`src/rtl/qubit_coord_decoder.sv`:
```
// qubit_coord_decoder: maps a camera spot centroid (x, y) back onto the
// GRID_ROWS x GRID_COLS qubit lattice. A fixed N-cycle repeated-subtract
// divide finds the lattice cell on each axis, then the remainder is
// checked against TOLERANCE around the site centre to decide hit/miss.
module qubit_coord_decoder #(
  parameter int COORD_WIDTH   = 10,
  parameter int GRID_COLS     = 10,
  parameter int GRID_ROWS     = 10,
  parameter int QUBIT_START_X = 100,
  parameter int QUBIT_START_Y = 100,
  parameter int QUBIT_SPACING = 20,
  parameter int TOLERANCE     = 4,
  parameter int IDX_W         = $clog2(GRID_COLS*GRID_ROWS)
) (
  input  logic                          i_clk,
  input  logic                          i_rst_n,
  input  logic                          i_coord_valid,
  output logic                          o_coord_ready,
  input  logic [COORD_WIDTH-1:0]        i_x,
  input  logic [COORD_WIDTH-1:0]        i_y,
  output logic                          o_result_valid,
  input  logic                          i_result_ready,
  output logic                          o_hit,
  output logic [IDX_W-1:0]              o_index,
  output logic [$clog2(GRID_ROWS)-1:0]  o_row,
  output logic [$clog2(GRID_COLS)-1:0]  o_col
);

  localparam int HALF  = QUBIT_SPACING / 2;
  localparam int N     = (GRID_COLS > GRID_ROWS) ? GRID_COLS : GRID_ROWS;
  localparam int SW    = COORD_WIDTH + 2;
  localparam int QW    = $clog2(N + 1);
  localparam int CNTW  = $clog2(N + 1);
  localparam int ROW_W = $clog2(GRID_ROWS);
  localparam int COL_W = $clog2(GRID_COLS);

  localparam logic signed [SW-1:0] SPACING_S = SW'(QUBIT_SPACING);
  localparam logic signed [SW-1:0] HALF_S    = SW'(HALF);
  localparam logic signed [SW-1:0] TOL_S     = SW'(TOLERANCE);
  localparam logic signed [SW-1:0] START_X_S = SW'(QUBIT_START_X);
  localparam logic signed [SW-1:0] START_Y_S = SW'(QUBIT_START_Y);

  typedef enum logic [1:0] {IDLE, DIV, CHECK, OUT} state_t;

  state_t state, next_state;

  logic                 bx_neg, by_neg;
  logic signed [SW-1:0] rx, ry;
  logic [QW-1:0]        qx, qy;
  logic [CNTW-1:0]      cnt;

  logic signed [SW-1:0] cap_x, cap_y;
  logic signed [SW-1:0] offx, offy;
  logic                 hit_c;

  // Base offsets: shifting by HALF puts each site centre in the middle of a cell
  always_comb begin
    cap_x = $signed({2'b00, i_x}) + HALF_S - START_X_S;
    cap_y = $signed({2'b00, i_y}) + HALF_S - START_Y_S;
  end

  // State register
  always_ff @(posedge i_clk or negedge i_rst_n) begin
    if (!i_rst_n) state <= IDLE;
    else          state <= next_state;
  end

  // Next-state logic
  always_comb begin
    next_state = state;
    case (state)
      IDLE:    if (i_coord_valid)       next_state = DIV;
      DIV:     if (cnt == CNTW'(N - 1)) next_state = CHECK;
      CHECK:                            next_state = OUT;
      OUT:     if (i_result_ready)      next_state = IDLE;
      default:                          next_state = IDLE;
    endcase
  end

  // Handshake outputs decoded from state
  always_comb begin
    o_coord_ready  = (state == IDLE);
    o_result_valid = (state == OUT);
  end

  // Hit test on the final remainders and quotients
  always_comb begin
    offx  = rx - HALF_S;
    offy  = ry - HALF_S;
    hit_c = !bx_neg && !by_neg &&
            (rx < SPACING_S) && (ry < SPACING_S) &&
            (qx < QW'(GRID_COLS)) && (qy < QW'(GRID_ROWS)) &&
            (offx >= -TOL_S) && (offx <= TOL_S) &&
            (offy >= -TOL_S) && (offy <= TOL_S);
  end

  // Capture, iterative divide and result registers
  always_ff @(posedge i_clk or negedge i_rst_n) begin
    if (!i_rst_n) begin
      bx_neg  <= 1'b0;
      by_neg  <= 1'b0;
      rx      <= '0;
      ry      <= '0;
      qx      <= '0;
      qy      <= '0;
      cnt     <= '0;
      o_hit   <= 1'b0;
      o_index <= '0;
      o_row   <= '0;
      o_col   <= '0;
    end else begin
      case (state)
        IDLE: begin
          if (i_coord_valid) begin
            bx_neg <= cap_x[SW-1];
            by_neg <= cap_y[SW-1];
            rx     <= cap_x;
            ry     <= cap_y;
            qx     <= '0;
            qy     <= '0;
            cnt    <= '0;
          end
        end
        DIV: begin
          cnt <= cnt + 1'b1;
          // Negative remainders fail the signed compare and are left untouched
          if (rx >= SPACING_S) begin
            rx <= rx - SPACING_S;
            qx <= qx + 1'b1;
          end
          if (ry >= SPACING_S) begin
            ry <= ry - SPACING_S;
            qy <= qy + 1'b1;
          end
        end
        CHECK: begin
          o_hit <= hit_c;
          if (hit_c) begin
            o_row   <= ROW_W'(qy);
            o_col   <= COL_W'(qx);
            o_index <= IDX_W'(qy) * IDX_W'(GRID_COLS) + IDX_W'(qx);
          end else begin
            o_row   <= '0;
            o_col   <= '0;
            o_index <= '0;
          end
        end
        default: ;
      endcase
    end
  end

endmodule

```
`config.mk`:
```
export PLATFORM = ihp-sg13g2
export DESIGN_NAME = qubit_coord_decoder
export DESIGN_NICKNAME = d
export VERILOG_FILES = /design/src/rtl/qubit_coord_decoder.sv
export SDC_FILE = /design/constraint.sdc
export NUM_CORES = 1
export LEC_CHECK = 0
export BUFFER_PORTS_ARGS = -buffer_cell sg13g2_buf_2
export CAP_MARGIN = 40
export CORE_UTILIZATION = 30
export DETAILED_ROUTE_END_ITERATION = 16
export PLACE_DENSITY = 0.5
export SYNTH_ARGS = -nofsm -noshare
export SYNTH_HDL_FRONTEND = slang
export SYNTH_SLANG_ARGS = --single-unit
```
`constraint.sdc`:
```
create_clock -name i_clk -period 1.2 [get_ports i_clk]
set_input_delay 0.3 -clock i_clk [delete_from_list [all_inputs] [get_ports i_clk]]
set_output_delay 0.3 -clock i_clk [all_outputs]
set_load 0.005 [all_outputs]
```
# == After elaboration in Yosys (flattened, before gate mapping) ==
# Index checks and enable logic that the tools add are counted.
# totals
ff_bits,56
input_bits,24
elab_cells,81
# op_classes
n_mul,1
n_eq_ne,9
n_reduce_logical,18
n_mux,19
addsub,12
magnitude_cmp,10
# ops
operator,n
12-bit two-way mux,4
12-bit one-hot mux with 2 select lines,2
12-bit by 3-bit greater-or-equal comparator with 1-bit output (second input constant),2
12-bit by 6-bit greater-or-equal comparator with 1-bit output (second input constant),2
12-bit by 4-bit <= comparator with 1-bit output (second input constant),2
12-bit by 6-bit less-than comparator with 1-bit output (second input constant),2
4-bit one-hot mux with 2 select lines,3
11-bit by 7-bit subtractor with 12-bit output (second input constant),2
12-bit by 5-bit subtractor with 12-bit output (second input constant),2
12-bit by 6-bit subtractor with 12-bit output (second input constant),2
10-bit by 4-bit adder with 11-bit output (second input constant),2
4-bit two-way mux,5
4-bit by 1-bit adder with 4-bit output (second input constant),3
1-bit logical AND,9
3-bit AND reduction,3
4-bit less-than comparator (second input constant),2
2-bit inequality test (second input constant),4
2-bit one-hot mux with 4 select lines,1
7-bit by 4-bit adder with 7-bit output,1
7-bit two-way mux,1
4-bit by 3-bit multiplier with 6-bit output (second input constant),1
2-bit two-way mux,3
2-bit equality test (second input constant),2
4-bit equality test (second input constant),1
6 further kinds,8

# == Depth between registers and ports, before layout ==
# Gate-level depths: netlist of the first run.
# depth
depth_word,11
depth_mapped,8

# == Worst setup path before layout of the first run ==
# OpenSTA, ideal clock, no wires.
# synth_path
path_type,register to register
from,register ry[2]
to,register o_index[6]
n_path_buf,2
setup_slack_ns,-0.017
stages_incl_launch_ff,7
arrival_time_ns,1.090
synth_period_minus_slack_ns,1.217
path_cell_list,dfrbpq_1 -> o21ai_1 -> nand3_1 -> or4_1 -> buf_4 -> buf_8 -> o21ai_1
# synth_between
elab_chain_len,9
# synth_rtl
element,line,text
"start, declared",48,"logic signed [SW-1:0] rx, ry;"
"start signal, assigned",118,ry <= cap_y;
"start signal, assigned",132,ry <= ry - SPACING_S;
branches (longest 7 deep; another with 12-bit by 5-bit subtractor with 12-bit output),-,
1-bit logical AND (*),94,(offy >= -TOL_S) && (offy <= TOL_S);
7-bit two-way mux (*),138,if (hit_c) begin
"end signal, assigned",141,o_index <= IDX_W'(qy) * IDX_W'(GRID_COLS) + IDX_W'(qx);
"end, declared",24,"output logic [IDX_W-1:0] o_index,"
# Mark *: on every way between the ends.
# A chain may end at the register's enable or synchronous reset.

# == Worst setup path after layout of the first run ==
# layout_path
from,register bx_neg
to,register o_index[1]
# layout_between
elab_chain_len,11
# layout_rtl
element,line,text
"start, declared",47,"logic bx_neg, by_neg;"
"start signal, assigned",115,bx_neg <= cap_x[SW-1];
1-bit logical NOT,90,hit_c = !bx_neg && !by_neg &&
1-bit logical AND (2 in series),90,
1-bit logical AND (2 in series),91,(rx < SPACING_S) && (ry < SPACING_S) &&
1-bit logical AND (2 in series),92,(qx < QW'(GRID_COLS)) && (qy < QW'(GRID_ROWS)) &&
1-bit logical AND (2 in series),93,(offx >= -TOL_S) && (offx <= TOL_S) &&
1-bit logical AND,94,
7-bit two-way mux,138,
# Every way passes these cells.

==> load_flow_metrics.sql, run 1 <==
INSERT INTO impl_metrics (metric_group, metric, value, unit) VALUES
('critical_path', 'critical-path-top-delay-family', 'simple AND/OR/NAND/NOR gates', ''),
('floorplanning', 'floorplan.initialDensity', '0.308', ''),
('clock_tree', 'clkSlewWorstSetupHoldPaths', '0.03', 'ns'),
('critical_path', 'crit_slowest_cell', 'or4_1', ''),
('floorplanning', 'io_pins', '42', ''),
('routing', 'metal3_length', '5.18', 'mm'),
('critical_path', 'worst_ep_required_time', '1.25', 'ns'),
('finish', 'n_antenna_cell', '0', ''),
('routing', 'drt_drc_violations_left', '0', ''),
('critical_path', 'critical_path.max_fanout', '6', ''),
('worst_hold_path', 'min-delay-path-class', 'register to register', ''),
('finish', 'layout-area-overhead-vs-synth', '21.9', '%'),
('critical_path', 'timing.critical_path.to_type', 'register', ''),
('sta', 'finalHoldViolations', '0', ''),
('critical_path', 'endpoint', 'o_index[1]', ''),
('power', 'finalPower', '8180', 'uW'),
('critical_path', 'r2r.worst_path.cells', '6', ''),
('synthesis', 'synth-warning-count', '1', ''),
('sta', 'fin_crit_sh', '0.989', ''),
('critical_path', 'worstSetupPathType', 'register to register', ''),
('synthesis', 'synth_ff_type', 'dfrbpq_1', ''),
('global_route', 'grt_pass1_vias', '3071', ''),
('clock_tree', 'clock_insertion_delay_at_the_later_pin_of_the_skew_report', '0.17', 'ns'),
('critical_path', 'timing.critical_path.arrival', '1.23', 'ns'),
('routing', 'vias_per_cell', '5.99', ''),
('routing', 'detailedRoute.firstIterationViolations', '112', ''),
('global_route', 'grt_pass1_wl', '18.5', 'mm'),
('routing', 'postRouteWirelength', '11.6', 'mm'),
('floorplanning', 'fp.coreArea', '18900', 'um2'),
('global_route', 'globalRouteTotalUtil', '0.0522', ''),
('global_route', 'antenna_found_initial', '0', ''),
('synthesis', 'syn_nets', '408', ''),
('synthesis', 'post_synthesis_sequential_area_ratio', '0.462', ''),
('routing', 'num_vias', '2993', ''),
('floorplanning', 'die-area', '30400', 'um2'),
('critical_path', 'crit_path_max_incr_delay', '0.31', 'ns'),
('finish', 'top_library_cells_by_usage_in_the_layout_fill_and_taps_aside', 'o21ai_1, buf_1, buf_2', ''),
('sta', 'fanout_violations', '0', ''),
('routing', 'metal2_length', '6.26', 'mm'),
('finish', 'final_layout_size_suffix_gt1_frac', '0.202', ''),
('synthesis', 'syn_avg_cell_area', '15.2', 'um2'),
('synthesis', 'synthDominantAreaCellType', 'dfrbpq_1', ''),
('finish', 'final_nets', '525', ''),
('synthesis', 'synthTopCellsByArea', 'dfrbpq_1, o21ai_1, nand2_1, a21oi_1, nand3_1', ''),
('run_status', 'status', 'finished clean', ''),
('placed_design', 'dp.final_hpwl', '9.14', 'mm'),
('placed_design', 'place.port_buffers', '41', ''),
('sta', 'skew', '0.00240', 'ns'),
('critical_path', 'cp.buffers_inverters', '1', ''),
('synthesis', 'ys_ff_latch', '55', ''),
('critical_path', 'stages_on_worst_setup_path', '6', ''),
('sta', 'period_minus_slack', '1.19', 'ns'),
('power', 'power_density', '1150', 'nW/um2'),
('clock_tree', 'numClockSinks', '55', ''),
('routing', 'drt.antenna.violating_nets', '0', ''),
('clock_tree', 'cts_tree', 'built', ''),
('synthesis', 'syn_inst', '384', ''),
('sta', 'maxSlewHeadroom', '0.897', ''),
('floorplanning', 'die_height', '174', 'um'),
('synthesis', 'syn-cell-area', '5840', 'um2'),
('critical_path', 'critPathLaunch', 'bx_neg', ''),
('floorplanning', 'fp-row-count', '36', ''),
('sta', 'rsz_0062_raised_after_global_routing', 'true', ''),
('routing', 'wire_length_per_cell_after_detailed_routing', '23.3', 'um'),
('critical_path', 'type_of_origin_of_the_critical_path', 'register', ''),
('clock_tree', 'clockBufferDepth', '2', ''),
('critical_path', 'worstReg2RegStart', 'bx_neg', ''),
('synthesis', 'synth.top_cell.area_share', '0.462', ''),
('sta', 'finalSetupViolations', '0', ''),
('critical_path', 'crit_path_cells', 'nor4_2 > nor2b_2 > nand4_1 > or4_1 > buf_8 > o21ai_1', ''),
('routing', 'detail_route.first_pass.iterations', '4', '');
==> tightest hold or removal path: stages (launching register included) <==
cell and delay [ns]:
dfrbpq_1 0.18, nand2_1 0.03, o21ai_1 0.04
==> worst min path at each step <==
| stage | startpoint | end | slack [ns] | cells after the start |
|---|---|---|---|---|
| after floorplan | rx[1] | rx[1] | 0.26 | 2 |
| after detailed placement | o_row[1] | o_row[1] | 0.28 | 2 |
| after CTS | o_row[1] | o_row[1] | 0.28 | 2 |
| after global routing | o_row[2] | o_row[2] | 0.30 | 2 |
| final | o_row[1] | o_row[1] | 0.28 | 2 |
| after global placement | o_row[2] | o_row[2] | 0.27 | 2 |
==> per-layer routing <==
layer / track usage / up-vias
Metal5: 0 / -
Metal4: 0 / 0
Metal3: 0.0854 / 30
Metal2: 0.128 / 1341
Metal1: - / 1622
==> metrics by stage <==
step           setup slack, ns  cells  setup TNS (ns)  hold slack, ns  instance area, um2
2_1_floorplan           0.0268    384               0           0.261                5840
3_3_place_gp           -0.0704    479          -0.256           0.272                6630
3_5_place_dp           -0.0890    479          -0.710           0.276                6630
4_1_cts                0.00112    489               0           0.285                6870
5_1_grt                -0.0701    500          -0.781           0.299                7110
6_report                0.0131    500               0           0.281                7110
==> cell usage after synthesis, types with 9 or more instances <==
cell type,count
nand2_1,31
a21oi_1,22
nor2_1,20
nand3_1,20
dfrbpq_1,55
o21ai_1,64
a21o_1,13
xnor2_1,11
nand4_1,9
inv_1,26
nor3_1,12
buf_1,16
and2_1,14
==> cell families after synthesis <==
kind of cell | after synthesis | synth area share
compound gates | 115 | 0.197
xor+xnor | 17 | 0.0423
buf+inv | 48 | 0.0603
flops | 55 | 0.462
mux | 5 | 0.0155
simple gates | 144 | 0.224
==> cell type report <==
class	count	area, um2
clock buffer	9	212
clock inverter	1	5.44
fill	1238	11800
inverter	26	142
multi-input combinational	281	2860
sequential	55	2710
timing repair buffer	128	1180
==> flip-flops by register name, summed over array words and instances (netlist names), 2 cells and up <==
| name | count |
|---|---|
| qx | 4 |
| ry | 12 |
| cnt | 4 |
| qy | 4 |
| state | 2 |
| o_row | 4 |
| o_col | 3 |
| o_index | 7 |
| rx | 12 |
==> repair_timing <==
action                                  in CTS  in global routing
setup buffers                                0                 11
hold buffers                                 0                  0
gates cloned                                 0                  0
gates resized for setup                      3                 37
endpoints found under the setup margin      22                 37
pin swaps                                    0                 20
hold endpoints to repair                     0                  0
==> where the power goes <==
part | switching (uW) | internal (uW)
Combinational | 1790 | 1640
Sequential | 346 | 3420
Clock | 432 | 555
Total | 2570 | 5610
Power figures use the tool's default switching activity.
==> inputs of run 2 (changes only) <==
--- a/config.mk
+++ b/config.mk
@@ -5,11 +5,12 @@
 export SDC_FILE = /design/constraint.sdc
 export NUM_CORES = 1
 export LEC_CHECK = 0
+export ABC_CLOCK_PERIOD_IN_PS = 1500
 export BUFFER_PORTS_ARGS = -buffer_cell sg13g2_buf_2
 export CAP_MARGIN = 40
 export CORE_UTILIZATION = 30
 export DETAILED_ROUTE_END_ITERATION = 16
-export PLACE_DENSITY = 0.5
+export PLACE_DENSITY = 0.48
 export SYNTH_ARGS = -nofsm -noshare
 export SYNTH_HDL_FRONTEND = slang
 export SYNTH_SLANG_ARGS = --single-unit
==> constraint.sdc (replaced) <==
create_clock -name i_clk -period 1.5 [get_ports i_clk]
set_input_delay 0.375 -clock i_clk [delete_from_list [all_inputs] [get_ports i_clk]]
set_output_delay 0.375 -clock i_clk [all_outputs]
set_load 0.005 [all_outputs]
==> load_flow_metrics.sql, run 2 (synthesized netlist as in run 1, its figures left out) <==
INSERT INTO impl_metrics (metric_group, metric, value, unit) VALUES
('power', 'power_density', '928', 'nW/um2'),
('clock_tree', 'post_cts.resized_instances', '0', ''),
('finish', 'total_area_of_multi_input_combinational_cells', '2790', 'um2'),
('floorplanning', 'well_taps', '0', ''),
('routing', 'detailedRoute.firstIterationViolations', '157', ''),
('clock_tree', 'cts_tree', 'built', ''),
('finish', 'postLayoutCellArea', '6620', 'um2'),
('clock_tree', 'cts-buffers-inserted', '9', ''),
('global_route', 'antenna_found_initial', '0', ''),
('placed_design', 'place.port_buffers', '41', ''),
('sta', 'rsz_0062_raised_after_global_routing', 'false', ''),
('clock_tree', 'cts-htree-levels', '3', ''),
('clock_tree', 'numClockSinks', '55', ''),
('global_route', 'grt.overflow.total', '0', ''),
('critical_path', 'timing.critical_path.to_type', 'register', ''),
('sta', 'maxSlewHeadroom', '0.893', ''),
('sta', 'fmax', '750', 'MHz'),
('critical_path', 'r2r.worst_path.cells', '7', ''),
('clock_tree', 'clkSlewWorstSetupHoldPaths', '0.03', 'ns'),
('clock_tree', 'clock_insertion_delay_at_the_later_pin_of_the_skew_report', '0.18', 'ns'),
('routing', 'drt_drc_violations_left', '0', ''),
('power', 'total_leakage_power', '0.797', 'uW'),
('routing', 'num_vias', '2926', ''),
('routing', 'detail_route.first_pass.iterations', '4', ''),
('floorplanning', 'fp-row-count', '36', ''),
('sta', 'skew', '0.00383', 'ns'),
('routing', 'vias_per_cell', '6.32', ''),
('global_route', 'grt_max_degree', '9', ''),
('sta', 'finalHoldViolations', '0', ''),
('critical_path', 'worstSetupPathType', 'register to register', ''),
('sta', 'fanout_violations', '0', ''),
('critical_path', 'timing.critical_path.arrival', '1.38', 'ns'),
('sta', 'timing.hold.ws', '0.283', 'ns'),
('placed_design', 'dp.final_hpwl', '9.31', 'mm'),
('worst_hold_path', 'hold_path_depth', '2', ''),
('sta', 'post-route-worst-setup-slack', '0.166', 'ns'),
('finish', 'seqCellArea', '2690', 'um2'),
('clock_tree', 'clock-root-buffer', 'buf_8', ''),
('sta', 'finalSetupViolations', '0', ''),
('finish', 'layout_top_registers', 'rx (12), ry (12), o_index (7)', ''),
('placed_design', 'place_congestion', '0.478', ''),
('floorplanning', 'die-area', '30400', 'um2'),
('routing', 'drt.antenna.violating_nets', '0', ''),
('sta', 'max_slew.worst_pin.slew', '0.267', 'ns'),
('critical_path', 'critical_path.max_fanout', '8', ''),
('finish', 'top_library_cells_by_usage_in_the_layout_fill_and_taps_aside', 'o21ai_1, dfrbpq_1, buf_2', ''),
('routing', 'wire_length_per_cell_after_detailed_routing', '25.2', 'um'),
('clock_tree', 'cts_hold_buf', '0', ''),
('global_route', 'grt_pass1_vias', '3118', ''),
('placed_design', 'placedInstanceArea', '6400', 'um2'),
('floorplanning', 'floorplan.initialDensity', '0.308', ''),
('sta', 'fin_crit_sh', '0.889', ''),
('placed_design', 'preCtsSetupSlack', '0.151', 'ns'),
('run_status', 'status', 'finished clean', ''),
('finish', 'final_nets', '488', ''),
('floorplanning', 'die_height', '174', 'um'),
('sta', 'finalMaxSlewViolations', '0', ''),
('clock_tree', 'post-cts-setup-buffers', '0', ''),
('finish', 'final_layout_size_suffix_gt1_frac', '0.130', ''),
('clock_tree', 'clockBufferDepth', '2', ''),
('run', 'max_cap_violations', '0', ''),
('floorplanning', 'fp.coreArea', '18900', 'um2'),
('sta', 'period_minus_slack', '1.33', 'ns'),
('floorplanning', 'die_width', '174', 'um'),
('critical_path', 'worst_ep_required_time', '1.54', 'ns'),
('routing', 'postRouteWirelength', '11.7', 'mm'),
('global_route', 'grt_pass1_wl', '19.2', 'mm'),
('finish', 'mostFrequentLayoutCell', 'o21ai_1', ''),
('power', 'vdd.ir_drop.worst', '6.05', 'mV'),
('worst_hold_path', 'min-delay-path-class', 'register to register', ''),
('finish', 'n_antenna_cell', '0', ''),
('floorplanning', 'io_pins', '42', ''),
('global_route', 'globalRouteTotalUtil', '0.0543', ''),
('critical_path', 'type_of_origin_of_the_critical_path', 'register', ''),
('finish', 'number_of_filler_instances_in_the_final_layout', '1251', ''),
('sta', 'timing.setup.tns', '0', 'ns'),
('power', 'finalPower', '6150', 'uW'),
('finish', 'layout-area-overhead-vs-synth', '13.4', '%');
-- run 2: cell count changes in the layout (fill, tap and decap cells not counted), moves of 3 or more --
cell / previous run / this run
buf_8: 17 / 11
dfrbpq_1: 45 / 55
dfrbpq_2: 10 / 0
buf_4: 3 / 0
buf_2: 55 / 46
nor4_2: 4 / 1
buf_1: 62 / 43
nor4_1: 2 / 5
-- run 2: critical path, stage by stage, from the launching register on --
cell      delay, ns
dfrbpq_1       0.20
buf_1          0.12
nand2b_1       0.15
nor2_1         0.17
a21o_1         0.27
buf_2          0.15
o21ai_1        0.05
a22oi_1        0.09
-- run 2: metrics by stage --
step           std cells  utilization
2_1_floorplan        384            -
4_1_cts              463        0.350
3_5_place_dp         453        0.338
3_3_place_gp         453        0.338
6_report             463        0.350
5_1_grt              463        0.350
-- run 2: final timing paths --
check	slack, ns	start	endpoint
worst min register to register	0.28	rx[1]	rx[1]
worst min-delay path	0.28	rx[1]	rx[1]
worst max-delay path	0.17	state[1]	rx[6]
worst max register to register	0.17	state[1]	rx[6]
max in group asynchronous	0.68	i_rst_n	o_index[4]
min in group asynchronous	0.43	i_rst_n	rx[1]
-- run 2: report_power, final --
| part | switching [uW] | internal (uW) |
|---|---|---|
| registers | 300 | 2710 |
| clock network | 360 | 444 |
| logic | 1330 | 1000 |
-- run 2: layout make-up --
type                            instances  share of cell area
Multi-Input combinational cell        281               0.421
Clock buffer                            9              0.0321
Clock inverter                          1            0.000822
Timing Repair Buffer                   91               0.117
Inverter                               26              0.0214
Sequential cell                        55               0.407
-- run 2: layer usage --
layer   GRT usage  vias to the layer above  wire length, um
Metal3     0.0915                       28             5480
Metal5          0                        -                0
Metal2      0.130                     1344             6070
Metal1          -                     1554                -
Metal4          0                        0              106
==> inputs of run 3 (changes only) <==
--- a/config.mk
+++ b/config.mk
@@ -5,12 +5,10 @@
 export SDC_FILE = /design/constraint.sdc
 export NUM_CORES = 1
 export LEC_CHECK = 0
-export ABC_CLOCK_PERIOD_IN_PS = 1500
 export BUFFER_PORTS_ARGS = -buffer_cell sg13g2_buf_2
 export CAP_MARGIN = 40
 export CORE_UTILIZATION = 30
 export DETAILED_ROUTE_END_ITERATION = 16
-export PLACE_DENSITY = 0.48
 export SYNTH_ARGS = -nofsm -noshare
 export SYNTH_HDL_FRONTEND = slang
 export SYNTH_SLANG_ARGS = --single-unit
==> constraint.sdc (replaced) <==
create_clock -name i_clk -period 1.1 [get_ports i_clk]
set_input_delay 0.275 -clock i_clk [delete_from_list [all_inputs] [get_ports i_clk]]
set_output_delay 0.275 -clock i_clk [all_outputs]
set_load 0.005 [all_outputs]
==> load_flow_metrics.sql, run 3 (synthesized netlist as in run 1, its figures left out) <==
INSERT INTO impl_metrics (metric_group, metric, value, unit) VALUES
('run_status', 'status', 'finished with violations', ''),
('run_status', 'violations', 'negative setup slack', ''),
('global_route', 'grt_pass1_wl', '19.4', 'mm'),
('critical_path', 'crit_path_max_incr_delay', '0.26', 'ns'),
('clock_tree', 'clockBufferDepth', '2', ''),
('sta', 'timing.setup.tns', '-1.30', 'ns'),
('critical_path', 'critical-path-top-delay-family', 'simple AND/OR/NAND/NOR gates', ''),
('critical_path', 'crit_slowest_cell', 'or4_1', ''),
('sta', 'finalSetupViolations', '35', ''),
('global_route', 'antenna_found_initial', '0', ''),
('finish', 'final_nets', '547', ''),
('sta', 'max_slew.worst_pin.slew', '0.263', 'ns'),
('placed_design', 'placedInstanceArea', '6910', 'um2'),
('routing', 'detailedRoute.firstIterationViolations', '199', ''),
('sta', 'post-route-worst-setup-slack', '-0.0747', 'ns'),
('clock_tree', 'cts_tree', 'built', ''),
('sta', 'maxSlewHeadroom', '0.895', ''),
('routing', 'num_vias', '3169', ''),
('floorplanning', 'io_pins', '42', ''),
('run', 'max_cap_violations', '0', ''),
('critical_path', 'worstSetupPathType', 'register to register', ''),
('clock_tree', 'numClockSinks', '55', ''),
('finish', 'post-route-util', '0.392', ''),
('placed_design', 'preCtsSetupSlack', '-0.173', 'ns'),
('floorplanning', 'fp-row-count', '36', ''),
('floorplanning', 'floorplan.initialDensity', '0.308', ''),
('floorplanning', 'die_height', '174', 'um'),
('worst_hold_path', 'hold_start', 'i_result_ready', ''),
('finish', 'top_library_cells_by_usage_in_the_layout_fill_and_taps_aside', 'buf_1, o21ai_1, buf_2', ''),
('floorplanning', 'die-area', '30400', 'um2'),
('sta', 'fmax', '851', 'MHz'),
('global_route', 'grt_pass1_vias', '3201', ''),
('critical_path', 'cp.buffers_inverters', '1', ''),
('placed_design', 'place_congestion', '0.490', ''),
('global_route', 'grt_max_degree', '9', ''),
('global_route', 'globalRouteTotalUtil', '0.0541', ''),
('routing', 'postRouteWirelength', '12.0', 'mm'),
('sta', 'finalMaxSlewViolations', '0', ''),
('sta', 'period_minus_slack', '1.17', 'ns'),
('finish', 'n_antenna_cell', '0', ''),
('clock_tree', 'clock-root-buffer', 'buf_8', ''),
('power', 'vdd.ir_drop.worst', '12.7', 'mV'),
('critical_path', 'type_of_origin_of_the_critical_path', 'register', ''),
('power', 'power_density', '1260', 'nW/um2'),
('worst_hold_path', 'min-delay-path-class', 'input port to register', ''),
('critical_path', 'critical_path.max_fanout', '8', ''),
('routing', 'vias_per_cell', '6.01', ''),
('sta', 'fanout_violations', '0', ''),
('clock_tree', 'cts-buffers-inserted', '9', ''),
('critical_path', 'timing.critical_path.arrival', '1.23', 'ns'),
('sta', 'skew', '0.00200', 'ns'),
('sta', 'finalHoldViolations', '0', ''),
('floorplanning', 'well_taps', '0', ''),
('routing', 'drt.antenna.violating_nets', '0', ''),
('routing', 'detail_route.first_pass.iterations', '4', ''),
('finish', 'layout_top_registers', 'rx (12), ry (12), o_index (7)', ''),
('floorplanning', 'fp.coreArea', '18900', 'um2'),
('power', 'total_leakage_power', '0.758', 'uW'),
('placed_design', 'dp.final_hpwl', '9.38', 'mm'),
('finish', 'layout-area-overhead-vs-synth', '27.3', '%'),
('floorplanning', 'die_width', '174', 'um'),
('sta', 'fin_crit_sh', '1.07', ''),
('finish', 'postLayoutCellArea', '7430', 'um2'),
('sta', 'timing.hold.ws', '0.277', 'ns'),
('critical_path', 'regToRegSetupSlack', '-0.07', 'ns'),
('global_route', 'grt.overflow.total', '0', ''),
('clock_tree', 'clkSlewWorstSetupHoldPaths', '0.03', 'ns'),
('critical_path', 'critPathLaunch', 'ry[4]', ''),
('clock_tree', 'cts-htree-levels', '3', ''),
('placed_design', 'place.port_buffers', '41', ''),
('routing', 'wire_length_per_cell_after_detailed_routing', '22.7', 'um'),
('critical_path', 'worstReg2RegStart', 'ry[4]', ''),
('routing', 'drt_drc_violations_left', '0', ''),
('clock_tree', 'clock_insertion_delay_at_the_later_pin_of_the_skew_report', '0.18', 'ns'),
('critical_path', 'worst_ep_required_time', '1.15', 'ns'),
('finish', 'final_layout_size_suffix_gt1_frac', '0.218', ''),
('finish', 'mostFrequentLayoutCell', 'buf_1', ''),
('sta', 'rsz_0062_raised_after_global_routing', 'true', ''),
('critical_path', 'crit_path_cells', 'nor4_2 > nor2b_2 > nand4_1 > or4_1 > buf_4 > o21ai_1', ''),
('critical_path', 'timing.critical_path.to_type', 'register', '');
-- run 3: cell types whose count changed in the layout (fill, tap and decap cells not counted), moves of 4 or more --
cell	previous run	this run
buf_8	11	22
nand2_2	0	4
a21oi_2	1	6
buf_4	0	5
buf_1	43	83
nand2_1	31	27
dfrbpq_2	0	12
dfrbpq_1	55	43
buf_2	46	54
a21oi_1	22	17
-- run 3: final timing paths --
| path | end | depth (start not counted) |
|---|---|---|
| hold reg to reg | o_row[2] | 2 |
| setup reg to reg | o_index[3] | 6 |
| setup / recovery | o_index[3] | 6 |
| min in group asynchronous | ry[11] | 1 |
| hold / removal | state[0] | 2 |
| max in group asynchronous | o_index[4] | 3 |
-- run 3: worst reg2reg max path: stages, from the launching register on --
cell and delay, ns:
dfrbpq_2 0.19, nor4_2 0.16, nor2b_2 0.14, nand4_1 0.10, or4_1 0.26, buf_4 0.12, o21ai_1 0.08
-- run 3: repair_timing --
action | 4_1_cts | 5_1_grt
endpoints found under the hold margin | 0 | 0
gates resized for setup | 23 | 18
setup buffers | 6 | 3
hold buffers | 0 | 0
setup endpoints to repair | 37 | 50
pin swaps | 23 | 13
-- run 3: area by class of cell --
cell class / instances / area [um2]
timing repair buffer: 150 / 1440
clock buffer: 14 / 249
sequential: 55 / 2720
multi-input combinational: 281 / 2880
fill: 1212 / 11500
inverter: 26 / 142
clock inverter: 1 / 5.44
-- run 3: stage by stage --
step,cells,power (uW)
3_5_place_dp,504,7750
3_3_place_gp,504,7610
5_1_grt,527,10000
4_1_cts,524,9270
2_1_floorplan,384,6460
6_report,527,9390
-- run 3: metal layers --
metal,GRT usage,up-vias,routed length (um)
Metal5,0,-,2
Metal4,0.00178,2,491
Metal3,0.0820,107,5060
Metal2,0.140,1384,6420
Metal1,-,1676,-
-- run 3: report_power, final --
part / internal (uW) / switching [uW]
combinational: 2030 / 2140
sequential: 3730 / 361
clock: 656 / 479
